===== src/rtl/alu_arbiter_pkg.sv =====
// Shared definitions for the ALU arbiter: opcodes, flag bit positions and FSM states.
package alu_arbiter_pkg;

    localparam logic [3:0] OP_ADD = 4'd0;
    localparam logic [3:0] OP_SUB = 4'd1;
    localparam logic [3:0] OP_AND = 4'd2;
    localparam logic [3:0] OP_OR  = 4'd3;
    localparam logic [3:0] OP_XOR = 4'd4;
    localparam logic [3:0] OP_SLL = 4'd8;
    localparam logic [3:0] OP_SLR = 4'd9;
    localparam logic [3:0] OP_SRL = 4'd10;
    localparam logic [3:0] OP_SRA = 4'd11;
    localparam logic [3:0] OP_NON = 4'd15;

    localparam int FLG_S = 3;
    localparam int FLG_Z = 2;
    localparam int FLG_C = 1;
    localparam int FLG_V = 0;

    typedef enum logic [1:0] {
        ST_IDLE = 2'd0,
        ST_EXEC = 2'd1,
        ST_RESP = 2'd2
    } arb_state_t;

    function automatic int idx_width(input int n);
        return (n > 1) ? $clog2(n) : 1;
    endfunction

endpackage


===== src/rtl/alu_arbiter_if.sv =====
// Requester-side bus of the ALU arbiter: request and response handshakes for NREQ requesters.
// req_lock exists only when ALU_ARB_LOCK_EN is defined.
interface alu_arbiter_if #(
    parameter int NREQ   = 2,
    parameter int DATA_W = 16,
    parameter int OP_W   = 4
);
    logic [NREQ-1:0]        req_valid;
    logic [NREQ-1:0]        req_ready;
    logic [NREQ*DATA_W-1:0] req_a;
    logic [NREQ*DATA_W-1:0] req_b;
    logic [NREQ*OP_W-1:0]   req_op;
`ifdef ALU_ARB_LOCK_EN
    logic [NREQ-1:0]        req_lock;
`endif
    logic [NREQ-1:0]        rsp_valid;
    logic [NREQ-1:0]        rsp_ready;
    logic [DATA_W-1:0]      rsp_data;
    logic [3:0]             rsp_flag;

    modport master (
`ifdef ALU_ARB_LOCK_EN
        output req_lock,
`endif
        output req_valid, req_a, req_b, req_op, rsp_ready,
        input  req_ready, rsp_valid, rsp_data, rsp_flag
    );

    modport slave (
`ifdef ALU_ARB_LOCK_EN
        input  req_lock,
`endif
        input  req_valid, req_a, req_b, req_op, rsp_ready,
        output req_ready, rsp_valid, rsp_data, rsp_flag
    );

endinterface


===== src/rtl/alu_rr_pick.sv =====
// Combinational round-robin pick: first valid index after 'last', wrapping modulo NREQ.
module alu_rr_pick
    import alu_arbiter_pkg::*;
#(
    parameter int NREQ = 2,
    parameter int IDX_W = idx_width(NREQ)
) (
    input  logic [NREQ-1:0]  valid,
    input  logic [IDX_W-1:0] last,
    output logic [NREQ-1:0]  grant,
    output logic [IDX_W-1:0] idx,
    output logic             any
);

    int unsigned cand;

    // Scan from the farthest offset down so the nearest valid requester wins.
    always_comb begin
        grant = '0;
        idx   = '0;
        cand  = 0;
        any   = |valid;
        for (int unsigned off = NREQ; off >= 1; off--) begin
            cand = (32'(last) + off) % NREQ;
            if (valid[cand[IDX_W-1:0]]) begin
                grant                   = '0;
                grant[cand[IDX_W-1:0]]  = 1'b1;
                idx                     = cand[IDX_W-1:0];
            end
        end
    end

endmodule


===== src/rtl/alu_arbiter.sv =====
// Shares one combinational ALU between NREQ requesters: round-robin admit, registered operands/result.
// Optional grant locking is enabled with the ALU_ARB_LOCK_EN macro.
module alu_arbiter
    import alu_arbiter_pkg::*;
#(
    parameter int NREQ   = 2,
    parameter int DATA_W = 16,
    parameter int OP_W   = 4
) (
    input  logic              clk,
    input  logic              rst_n,
    alu_arbiter_if.slave      bus,
    output logic [DATA_W-1:0] alu_a,
    output logic [DATA_W-1:0] alu_b,
    output logic [OP_W-1:0]   alu_s,
    input  logic [DATA_W-1:0] alu_res,
    input  logic [3:0]        alu_flag
);

    localparam int IDX_W = idx_width(NREQ);

    arb_state_t        state;
    logic [IDX_W-1:0]  last;
    logic [NREQ-1:0]   pick_grant;
    logic [NREQ-1:0]   last_oh;
    logic [IDX_W-1:0]  pick_idx;
    logic [IDX_W-1:0]  sel_idx;
    logic              pick_any;
    logic              lock_go;
    logic [DATA_W-1:0] sel_a;
    logic [DATA_W-1:0] sel_b;
    logic [OP_W-1:0]   sel_op;

    alu_rr_pick #(
        .NREQ  (NREQ),
        .IDX_W (IDX_W)
    ) u_pick (
        .valid (bus.req_valid),
        .last  (last),
        .grant (pick_grant),
        .idx   (pick_idx),
        .any   (pick_any)
    );

    // 'last' doubles as the current grant index once an op has been admitted.
    always_comb begin
        last_oh       = '0;
        last_oh[last] = 1'b1;
    end

    always_comb begin
        lock_go = 1'b0;
`ifdef ALU_ARB_LOCK_EN
        lock_go = (state == ST_RESP) && bus.rsp_ready[last]
                  && bus.req_lock[last] && bus.req_valid[last];
`endif
    end

    always_comb begin
        bus.req_ready = '0;
        if (state == ST_IDLE && pick_any) begin
            bus.req_ready = pick_grant;
        end else if (lock_go) begin
            bus.req_ready = last_oh;
        end
    end

    always_comb begin
        sel_idx = (state == ST_IDLE) ? pick_idx : last;
        sel_a   = '0;
        sel_b   = '0;
        sel_op  = '0;
        for (int unsigned i = 0; i < NREQ; i++) begin
            if (sel_idx == IDX_W'(i)) begin
                sel_a  = bus.req_a[i*DATA_W +: DATA_W];
                sel_b  = bus.req_b[i*DATA_W +: DATA_W];
                sel_op = bus.req_op[i*OP_W +: OP_W];
            end
        end
    end

    always_ff @(posedge clk or negedge rst_n) begin
        if (!rst_n) begin
            state         <= ST_IDLE;
            last          <= IDX_W'(NREQ - 1);
            alu_a         <= '0;
            alu_b         <= '0;
            alu_s         <= OP_NON;
            bus.rsp_valid <= '0;
            bus.rsp_data  <= '0;
            bus.rsp_flag  <= '0;
        end else begin
            case (state)
                ST_IDLE: begin
                    if (pick_any) begin
                        alu_a <= sel_a;
                        alu_b <= sel_b;
                        alu_s <= sel_op;
                        last  <= pick_idx;
                        state <= ST_EXEC;
                    end
                end
                ST_EXEC: begin
                    // NON leaves the ALU flags stale, so the response is forced to zero.
                    if (alu_s == OP_NON) begin
                        bus.rsp_data <= '0;
                        bus.rsp_flag <= '0;
                    end else begin
                        bus.rsp_data <= alu_res;
                        bus.rsp_flag <= alu_flag;
                    end
                    alu_s         <= OP_NON;
                    bus.rsp_valid <= last_oh;
                    state         <= ST_RESP;
                end
                ST_RESP: begin
                    if (bus.rsp_ready[last]) begin
                        bus.rsp_valid <= '0;
                        if (lock_go) begin
                            alu_a <= sel_a;
                            alu_b <= sel_b;
                            alu_s <= sel_op;
                            state <= ST_EXEC;
                        end else begin
                            state <= ST_IDLE;
                        end
                    end
                end
                default: begin
                    state         <= ST_IDLE;
                    alu_s         <= OP_NON;
                    bus.rsp_valid <= '0;
                end
            endcase
        end
    end

endmodule


===== src/flat_wrapper.sv =====
// flat-port wrapper written by rule: the top's interface ports become plain ports
module alu_arbiter_flat import alu_arbiter_pkg::*;
#(
    parameter int NREQ   = 2,
    parameter int DATA_W = 16,
    parameter int OP_W   = 4
)
  (clk, rst_n, alu_a, alu_b, alu_s, alu_res, alu_flag, bus_req_valid, bus_req_a, bus_req_b, bus_req_op, bus_rsp_ready, bus_req_ready, bus_rsp_valid, bus_rsp_data, bus_rsp_flag);
  alu_arbiter_if #(.NREQ(NREQ), .DATA_W(DATA_W), .OP_W(OP_W)) bus_i ();
  input  logic clk;
  input  logic rst_n;
  output logic [DATA_W-1:0] alu_a;
  output logic [DATA_W-1:0] alu_b;
  output logic [OP_W-1:0] alu_s;
  input  logic [DATA_W-1:0] alu_res;
  input  logic [3:0] alu_flag;
  input wire logic [$bits(bus_i.req_valid)-1:0] bus_req_valid;
  input wire logic [$bits(bus_i.req_a)-1:0] bus_req_a;
  input wire logic [$bits(bus_i.req_b)-1:0] bus_req_b;
  input wire logic [$bits(bus_i.req_op)-1:0] bus_req_op;
  input wire logic [$bits(bus_i.rsp_ready)-1:0] bus_rsp_ready;
  output wire logic [$bits(bus_i.req_ready)-1:0] bus_req_ready;
  output wire logic [$bits(bus_i.rsp_valid)-1:0] bus_rsp_valid;
  output wire logic [$bits(bus_i.rsp_data)-1:0] bus_rsp_data;
  output wire logic [$bits(bus_i.rsp_flag)-1:0] bus_rsp_flag;
  assign bus_i.req_valid = bus_req_valid;
  assign bus_i.req_a = bus_req_a;
  assign bus_i.req_b = bus_req_b;
  assign bus_i.req_op = bus_req_op;
  assign bus_i.rsp_ready = bus_rsp_ready;
  assign bus_req_ready = bus_i.req_ready;
  assign bus_rsp_valid = bus_i.rsp_valid;
  assign bus_rsp_data = bus_i.rsp_data;
  assign bus_rsp_flag = bus_i.rsp_flag;
  alu_arbiter #(.NREQ(NREQ), .DATA_W(DATA_W), .OP_W(OP_W)) u_core (.clk(clk), .rst_n(rst_n), .bus(bus_i), .alu_a(alu_a), .alu_b(alu_b), .alu_s(alu_s), .alu_res(alu_res), .alu_flag(alu_flag));
endmodule

===== config.mk =====
export PLATFORM = asap7
export DESIGN_NAME = alu_arbiter_flat
export DESIGN_NICKNAME = d
export VERILOG_FILES = /design/src/rtl/alu_arbiter_pkg.sv /design/src/rtl/alu_arbiter_if.sv /design/src/rtl/alu_rr_pick.sv /design/src/rtl/alu_arbiter.sv /design/src/flat_wrapper.sv
export SDC_FILE = /design/constraint.sdc
export NUM_CORES = 1
export LEC_CHECK = 0
export BUFFER_PORTS_ARGS = -buffer_cell BUFx4_ASAP7_75t_R
export CAP_MARGIN = 15
export CORE_MARGIN = 0.75
export CORE_UTILIZATION = 42
export CORNER = TC
export DETAILED_ROUTE_END_ITERATION = 10
export PLACE_DENSITY = 0.77
export SETUP_SLACK_MARGIN = 5.0
export SYNTH_ARGS = -nofsm -noshare
export SYNTH_HDL_FRONTEND = slang
export SYNTH_SLANG_ARGS = --single-unit

===== constraint.sdc =====
# times in ps, capacitances in fF
create_clock -name clk -period 220 [get_ports clk]
set_input_delay 11 -clock clk [delete_from_list [all_inputs] [get_ports clk]]
set_output_delay 11 -clock clk [all_outputs]
set_load 1 [all_outputs]

# [Word-level counts from Yosys, hierarchy flattened]
# Index checks and enable logic that the tools add are counted.
[word_totals] register_bits=61 word_cells=62
[op_classes] add_sub_neg=2 order_cmp=6 n_eq_ne=5 muxes=29 bitwise_logic=2 n_reduce_logical=10
[op_table] op="$mux W16" n=3
[op_table] op="$mux W1" n=12
[op_table] op="$mux W4" n=3
[op_table] op="$pmux W2 S3" n=2
[op_table] op="$mux W2" n=5
[op_table] op="$pmux W4 S2" n=1
[op_table] op="$reduce_and A2 Y1" n=4
[op_table] op="$lt A1 B2 Y1 const B" n=3
[op_table] op="$eq A4 B4 Y1 const B" n=1
[op_table] op="$logic_and A1 B1 Y1" n=4
[op_table] op="$ne A2 B1 Y1 const B" n=2
[op_table] op="$demux W1 S1" n=3
[op_table] op="$ge A1 B1 Y1 const B" n=3
[op_table] op="$add A1 B1 Y1 const B" n=2
[op_table] op="$eq A2 B1 Y1 const B" n=1
[op_table] op="$eq A2 B2 Y1 const B" n=1
[op_table] op="$logic_not A2 Y1" n=1
[op_table] op="$not A1 Y1" n=2
[op_table] op="$reduce_or A2 Y1" n=1

# [Longest topological paths before layout]
# Gate-level depths: netlist (run 1).
[depth] depth_word=9 depth_mapped=6 depth_no_buf=4

# [By module]
# From an unflattened synthesis (run 1), not the netlist that was laid out.
[unflattened] cells_unflattened=302 area_unflattened_um2=43.857
[by_module_without_submodules] mod="alu_arbiter" n_inst=1 cells_each=297 area_per_inst_um2=43.390 seq_area_each_um2=23.124
[by_module_without_submodules] mod="alu_rr_pick" n_inst=1 cells_each=5 area_per_inst_um2=0.467 seq_area_each_um2=0.000

# [Worst setup path before layout (run 1)]
# No wires, ideal clock.
[synth_path] path_type="reg2reg" start="reg u_core.state[0]" end="reg u_core.alu_s[0]" setup_ps=20.9 t_arrival_ps=200.5 required_ps=199.1 path_slack_ps=-1.4 path_stages_with_launch=5 synth_period_minus_slack_ps=221.4 path_cell_list="DFFASRHQNx1 NAND2x2 AO211x2 BUFx3 OA222x2"
[synth_between] elab_chain_len=5
[synth_lines] item="from (decl)" line_no="alu_arbiter.sv:22" source="arb_state_t state;"
[synth_lines] item="from (signal assigned)" line_no="alu_arbiter.sv:84" source="state <= ST_IDLE;"
[synth_lines] item="from (signal assigned)" line_no="alu_arbiter.sv:100" source="state <= ST_EXEC;"
[synth_lines] item="from (signal assigned)" line_no="alu_arbiter.sv:114" source="state <= ST_RESP;"
[synth_lines] item="$logic_not A2 Y1" line_no="alu_arbiter.sv:69, alu_arbiter.sv:93"
[synth_lines] item="$mux W1" line_no="alu_arbiter.sv:69" source="sel_idx = (state == ST_IDLE) ? pick_idx : last;"
[synth_lines] item="$mux W4" line_no="alu_arbiter.sv:74" source="if (sel_idx == IDX_W'(i)) begin"
[synth_lines] item="$mux W4" line_no="alu_arbiter.sv:95" source="if (pick_any) begin"
[synth_lines] item="$pmux W4 S2" line_no="alu_arbiter.sv:93" source="case (state)"
[synth_lines] item="to (signal assigned)" line_no="alu_arbiter.sv:98" source="alu_s <= sel_op;"
[synth_lines] item="to (signal assigned)" line_no="alu_arbiter.sv:122" source="alu_s <= sel_op;"
[synth_lines] item="to (decl)" line_no="alu_arbiter.sv:15" source="output logic [OP_W-1:0] alu_s,"
# Parallel ways exist; a longest one is shown, timed or not. The select of a mux whose other input is x is not followed.
# A chain may end at the register's enable or synchronous reset.

# [Final worst setup path (run 1)]
[layout_path] start="reg u_core.last" end="out bus_req_ready[0]"
[layout_between] elab_chain_len=8
[layout_lines] item="from (decl)" line_no="alu_arbiter.sv:23" source="logic [IDX_W-1:0] last;"
[layout_lines] item="from (signal assigned)" line_no="alu_arbiter.sv:85" source="last <= IDX_W'(NREQ - 1);"
[layout_lines] item="from (signal assigned)" line_no="alu_arbiter.sv:99" source="last <= pick_idx;"
[layout_lines] item="$add A1 B1 Y1" line_no="alu_rr_pick.sv:24" source="cand = (32'(last) + off) % NREQ;"
[layout_lines] item="$lt A1 B2 Y1 (implied by the code) / $ge A1 B1 Y1 (equally long branches)" line_no="alu_rr_pick.sv:27" source="grant[cand[IDX_W-1:0]] = 1'b1;"
[layout_lines] item="$logic_and A1 B1 Y1 (implied by the code)" line_no="alu_rr_pick.sv:27"
[layout_lines] item="$mux W1 (implied by the code)" line_no="alu_rr_pick.sv:27"
[layout_lines] item="$demux W1 S1" line_no="alu_rr_pick.sv:27"
[layout_lines] item="$mux W2" line_no="alu_rr_pick.sv:25" source="if (valid[cand[IDX_W-1:0]]) begin"
[layout_lines] item="$mux W2 (*)" line_no="alu_rr_pick.sv:25"
[layout_lines] item="$mux W2 (*)" line_no="alu_arbiter.sv:61" source="if (state == ST_IDLE && pick_any) begin"
[layout_lines] item="to (decl)" line_no="flat_wrapper.sv:22" source="output wire logic [$bits(bus_i.req_ready)-1:0] bus_req_ready;"
# Mark *: on every way between the ends. The rest lies on a longest branch, timed or not. The select of a mux whose other input is x is not followed.

==> impl_metrics.toml, run 1 <==
[global_route]
grt_pass1_wl_um = 1883
grt_max_degree = 46
grt_overflow_total = 0
grt_use_total = 0.1204
grt_pass1_vias = 3944

[critical_path]
worst_setup_path_start_kind = "register"
critical_path_required_ps = 209
crit_fanout = 3
r2r_start = "u_core.state[1]"
setup.worst_path.class = "register to primary output"
cp.arrival_ps = 237
cp-startpoint = "u_core.last"
endpoint_kind = "primary output"

[die]
die_area_um2 = 123.7
start_util = 0.4282
pin_count = 158
die_x_um = 11.12
core_um2 = 90.83
die_h_um = 11.12
rows = 35

[timing]
tns_ps = -256.1
tightestPinTransition_ps = 218.7
fmax_mhz = 4033
final_hold_viol_count = 0
period_share = 1.127
whs_ps = 4.576
fin_ws_ps = -27.94
fin_worst_skew_ps = 6.023
maxSlewViolCount = 0
setup_viol_count_final = 37
period_minus_slack_ps = 247.9
slew-limit-headroom = 0.3167
rsz0062_at_grt = "yes"

[flow_run]
drv_cap = 0

[cts]
root_buffer = "BUFx2"
cts_made_buffers = 9
htreeDepth = 3
cts_tree = "built"
numClockSinks = 61
cts_buffer_depth = 2
path_clk_slew_ps = 35
clock_latency_ps = 61

[route]
drt_wl_total_um = 1377
wire_per_inst_um = 1.863
vias_per_cell = 6.038
firstDrtPassIters = 4
num_vias = 4462
drtAntennaViolNets = 0
drc = 0
dr.first_iter.drc_count = 89

[place]
dp_cells = 507
port_buffers = 157
dpl.hpwl_um = 732.8
gp_congestion = 0.5367
placed_area_um2 = 59.50
pre_cts_slack_ps = 4.422

[yosys]
ys_seq_elements = 61
synth_top_cell_area_share = 0.5945
syn_avg_cell_area_um2 = 0.1752
synth.area.top_cells = "DFFASRHQNx1, OA222x2, INVx1"
netlist_area_um2 = 38.90
ys_warn_count = 1
yosysTopAreaCell = "DFFASRHQNx1"
synth_cell_types = 22
yosysSeqAreaShare = 0.5945
postSynthCellCount = 222

[min_path]
hold_class = "input pin to register"
worstHoldStart = "alu_res[12]"

[power]
p_leak_nw = 65.60
power.switching_w = 0.0006278
p_int_w = 0.001369
sequentialPowerShare = 0.305
ir_worst_vdd_uv = 9369
clkPwrFrac = 0.116
comb_power_share = 0.579
power_density_nw_per_um2 = 25220
sw_frac_of_total = 0.3144

[cells_and_area]
fin_area_um2 = 79.17
nets = 763
seqCellArea_um2 = 23.12
fin_cells = 739
layout_common_cells = "BUFx2, BUFx4, INVx1, DFFASRHQNx1, TIEHIx1"
drive_gt1_frac = 0.7010
syn2layout_area_growth_pct = 103.5
multi_input_area_um2 = 11.68
antenna_cells = 0
final_common_cell = "BUFx2"
nFillCells = 328

[run_status]
status = "complete, but fails checks"
violations = "setup timing"
-- power groups by stage --
| stage | Combinational (W) | Sequential [W] | Clock (W) |
|---|---|---|---|
| 4_1_cts | 0.00102 | 0.000606 | 0.000231 |
| 5_1_grt | 0.00120 | 0.000616 | 0.000241 |
| 6_report | 0.00116 | 0.000609 | 0.000232 |
| 3_5_place_dp | 0.000891 | 0.000618 | 0 |
| 2_1_floorplan | 0.000524 | 0.000613 | 0 |
| 3_3_place_gp | 0.000884 | 0.000616 | 0 |
-- synthesized netlist by cell type --
cell type,count
INVx1,66
NAND2x2,1
OAI21x1,1
BUFx2,4
OA211x2,3
OR3x1,2
AO22x1,20
DFFASRHQNx1,61
OA222x2,35
AO21x1,4
OA22x2,1
OR4x1,1
BUFx6f,5
TIEHIx1,1
OR2x2,2
AO211x2,1
BUFx4f,1
NAND2x1,3
OA21x2,2
BUFx3,5
AND3x1,2
AND2x2,1
-- path summary, 6_finish.rpt --
kind / end / slack (ps) / cells after the start
setup / recovery: bus_req_ready[0] / -28 / 5
hold / removal: u_core.bus.rsp_data[12] / 5 / 4
setup reg to reg: u_core.alu_b[12] / -14 / 6
hold reg to reg: u_core.bus.rsp_data[9] / 69 / 2
max in group asynchronous: u_core.state[1] / 109 / 5
min in group asynchronous: u_core.bus.rsp_flag[0] / 11 / 5
-- metrics by stage --
step	utilization	total power (W)
6_report	0.8716	0.001997
5_1_grt	0.8716	0.002054
2_1_floorplan	-	0.001137
3_5_place_dp	0.6551	0.001509
4_1_cts	0.7841	0.001859
3_3_place_gp	0.6551	0.001500
-- cell families (layout without fill, tap and decap cells) --
family / after synthesis / in the layout / share of synthesized area
other: 1 / 61 / 0.001124
flip-flops: 61 / 61 / 0.5945
AO/OA/AOI/OAI: 67 / 67 / 0.2609
AND/OR/NAND/NOR: 12 / 12 / 0.02886
buffers and inverters: 81 / 468 / 0.1147
-- state kept, by name (all words and copies together), names as in the netlist --
register,flops
u_core.alu_a,16
u_core.alu_b,16
u_core.bus.rsp_data,16
u_core.alu_s,4
u_core.bus.rsp_flag,4
u_core.bus.rsp_valid,2
u_core.state,2
u_core.last,1
-- layer usage --
metal / wire (um) / GRT usage / vias up
M1: - / - / 1614
M2: 410 / 0.2511 / 2346
M3: 730 / 0.2450 / 409
M4: 165 / 0.04676 / 93
M5: 70 / 0.04857 / 0
M6: 0 / 0 / 0
M7: 0 / 0 / -
-- layout make-up --
type / instances / area share
repair buffers: 387 / 0.4431
flip-flops and latches: 61 / 0.2921
multi-input cells: 79 / 0.1475
inverters: 66 / 0.03794
tie cells: 61 / 0.03370
well taps: 70 / 0.02578
clock buffers: 13 / 0.01786
clock inverters: 2 / 0.002026
-- critical path: stages (launching register included) --
cell         delay [ps]
DFFASRHQNx1          71
AND2x2               29
OR3x1                33
BUFx6f               22
INVx3                 7
BUFx6f               14
-- timing repair --
| item | 4_1_cts | 5_1_grt |
|---|---|---|
| pin swaps | 4 | 8 |
| hold buffers | 109 | 86 |
| endpoints found under the setup margin | 29 | 57 |
| hold endpoints to repair | 106 | 45 |
| gates resized for setup | 38 | 44 |
| setup buffers | 7 | 5 |
| cloned | 7 | 5 |
(Power assumes the default switching activity.)
==> run 2: changes to the inputs <==
- SETUP_SLACK_MARGIN: 5.0 -> not set
- SKIP_LAST_GASP: not set -> 1
==> run 2 against run 1 <==
Against the previous run:
- the flow still finishes with violations (setup timing)
- global-route usage is 0.88 points lower
- final area shrank 2.7%
- sequential power barely moved
- final cell count shrank 2.4%
- die area did not move
- utilization down 2.3 points
- wire length shrank 6.9%
- via count is 3.6% lower
- clock skew fell by 0.73 ps
- first-iteration DRC count up 34%
- total power decreased by 5.0%
- critical endpoint unchanged
==> impl_metrics.toml, run 2 (synthesized netlist as in run 1, its figures left out) <==
[global_route]
busiest_layer = "M3"
groute.layer.m3.usage = 0.2365
grt_use_total = 0.1117
grt_util_m4 = 0.04644
grt_pass1_wl_um = 1767
grt_max_degree = 41
use_m2 = 0.2253
grt_overflow_total = 0
grt_pass1_vias = 3856

[die]
start_util = 0.4282
die_area_um2 = 123.7
core_um2 = 90.83
die_h_um = 11.12
die_x_um = 11.12
rows = 35
pin_count = 158

[critical_path]
r2r_start = "u_core.state[1]"
setup.worst_path.class = "register to primary output"
crit_fanout = 3
cp.arrival_ps = 234
endpoint_kind = "primary output"
r2r_cells = 5
critical_path_required_ps = 209
cp-startpoint = "u_core.last"
worst_setup_path_start_kind = "register"

[route]
drc = 0
wire_per_inst_um = 1.778
num_vias = 4302
drtAntennaViolNets = 0
firstDrtPassIters = 4
dr.first_iter.drc_count = 119
vias_per_cell = 5.967
drt_wl_total_um = 1282

[timing]
period_share = 1.115
final_hold_viol_count = 0
period_minus_slack_ps = 245.4
setup_viol_count_final = 28
fin_ws_ps = -25.40
maxSlewViolCount = 0
fin_worst_skew_ps = 5.297
tightestPinTransition_ps = 186.5
slew-limit-headroom = 0.4170
fmax_mhz = 4075
rsz0062_at_grt = "yes"

[cells_and_area]
top_regs = "u_core.alu_a x16, u_core.alu_b x16, u_core.bus.rsp_data x16"
nFillCells = 348
nets = 745
drive_gt1_frac = 0.6697
syn2layout_area_growth_pct = 98.05
multi_input_area_um2 = 11.46
final_common_cell = "BUFx2"
seqCellArea_um2 = 23.12
layout_common_cells = "BUFx2, BUFx4, INVx1, DFFASRHQNx1, TIEHIx1"
antenna_cells = 0

[power]
p_int_w = 0.001303
clkPwrFrac = 0.118
power.switching_w = 0.0005943
sw_frac_of_total = 0.3133
comb_power_share = 0.561
sequentialPowerShare = 0.320
ir_worst_vdd_uv = 8909
total_power_w = 0.001897
power_density_nw_per_um2 = 24630
p_leak_nw = 61.94

[run_status]
violations = "setup timing"
status = "complete, but fails checks"

[cts]
numClockSinks = 61
htreeDepth = 3
cts_buffer_depth = 2
path_clk_slew_ps = 34
cts_tree = "built"
cts_made_buffers = 9
clock_latency_ps = 61
root_buffer = "BUFx2"

[min_path]
worstHoldStart = "alu_res[9]"
hold_depth = 4
hold_class = "input pin to register"

[place]
dpl.hpwl_um = 740.7
pre_cts_slack_ps = 5.139
port_buffers = 157
gp_congestion = 0.5348

[flow_run]
drv_cap = 0
==> run 2: cell count changes in the layout (fill, tap and decap cells not counted), moves of 2 or more <==
| cell | before | now |
|---|---|---|
| BUFx12f | 3 | 1 |
| AO22x1 | 5 | 20 |
| BUFx2 | 204 | 194 |
| BUFx6f | 21 | 18 |
| BUFx3 | 11 | 8 |
| AO22x2 | 15 | 0 |
==> run 2: timing repair <==
item | in CTS | in global routing
hold buffers | 108 | 77
pin swaps | 4 | 3
setup buffers | 6 | 3
setup endpoints to repair | 5 | 57
resized for setup | 20 | 30
cloned | 5 | 4
endpoints found under the hold margin | 96 | 36
==> run 2: per-layer routing <==
layer | vias to the layer above | wire (um)
M1 | 1578 | -
M2 | 2244 | 386
M3 | 384 | 675
M4 | 96 | 156
M5 | 0 | 64
M6 | 0 | 0
M7 | - | 0
==> run 2: area by class of cell <==
type                            count  share of cell area
Timing Repair Buffer              369              0.4311
Sequential cell                    61              0.3002
Multi-Input combinational cell     79              0.1488
Inverter                           66             0.03861
Tie cell                           61             0.03463
Tap cell                           70             0.02650
Clock buffer                       13             0.01798
Clock inverter                      2            0.002271
==> run 2: power by group through the flow <==
| stage | combinational (W) | sequential (W) | clock, W |
|---|---|---|---|
| finish | 0.00107 | 0.000607 | 0.000225 |
| global route | 0.00111 | 0.000614 | 0.000236 |
| CTS | 0.000980 | 0.000606 | 0.000224 |
| detailed placement | 0.000887 | 0.000619 | 0 |
| global placement | 0.000878 | 0.000618 | 0 |
| floorplan | 0.000524 | 0.000613 | 0 |
==> run 2: worst paths after layout <==
path | slack [ps] | end
max | -25 | bus_req_ready[0]
min | 5 | u_core.bus.rsp_data[9]
max reg2reg | -5 | u_core.alu_a[12]
min reg2reg | 70 | u_core.bus.rsp_data[7]
max in group asynchronous | 80 | u_core.last
min in group asynchronous | 10 | u_core.bus.rsp_data[7]
==> run 2: metrics by stage <==
stage / utilization / TNS [ps] / instance area (um2) / hold WS [ps] / cells
floorplan: - / -34.42 / 41.52 / -15.67 / 282
global placement: 0.6547 / 0 / 59.47 / 33.25 / 506
detailed placement: 0.6547 / 0 / 59.47 / 33.22 / 506
CTS: 0.7748 / -194.4 / 70.38 / -21.90 / 640
global route: 0.8482 / -288.7 / 77.04 / 1.633 / 721
finish: 0.8482 / -127.1 / 77.04 / 5.331 / 721
==> run 2: worst max-delay path, cell delays in order (launching register included) <==
cell and delay, ps:
DFFASRHQNx1 70, AND2x2 29, OR3x1 33, BUFx6f 22, INVx3 7, BUFx6f 14
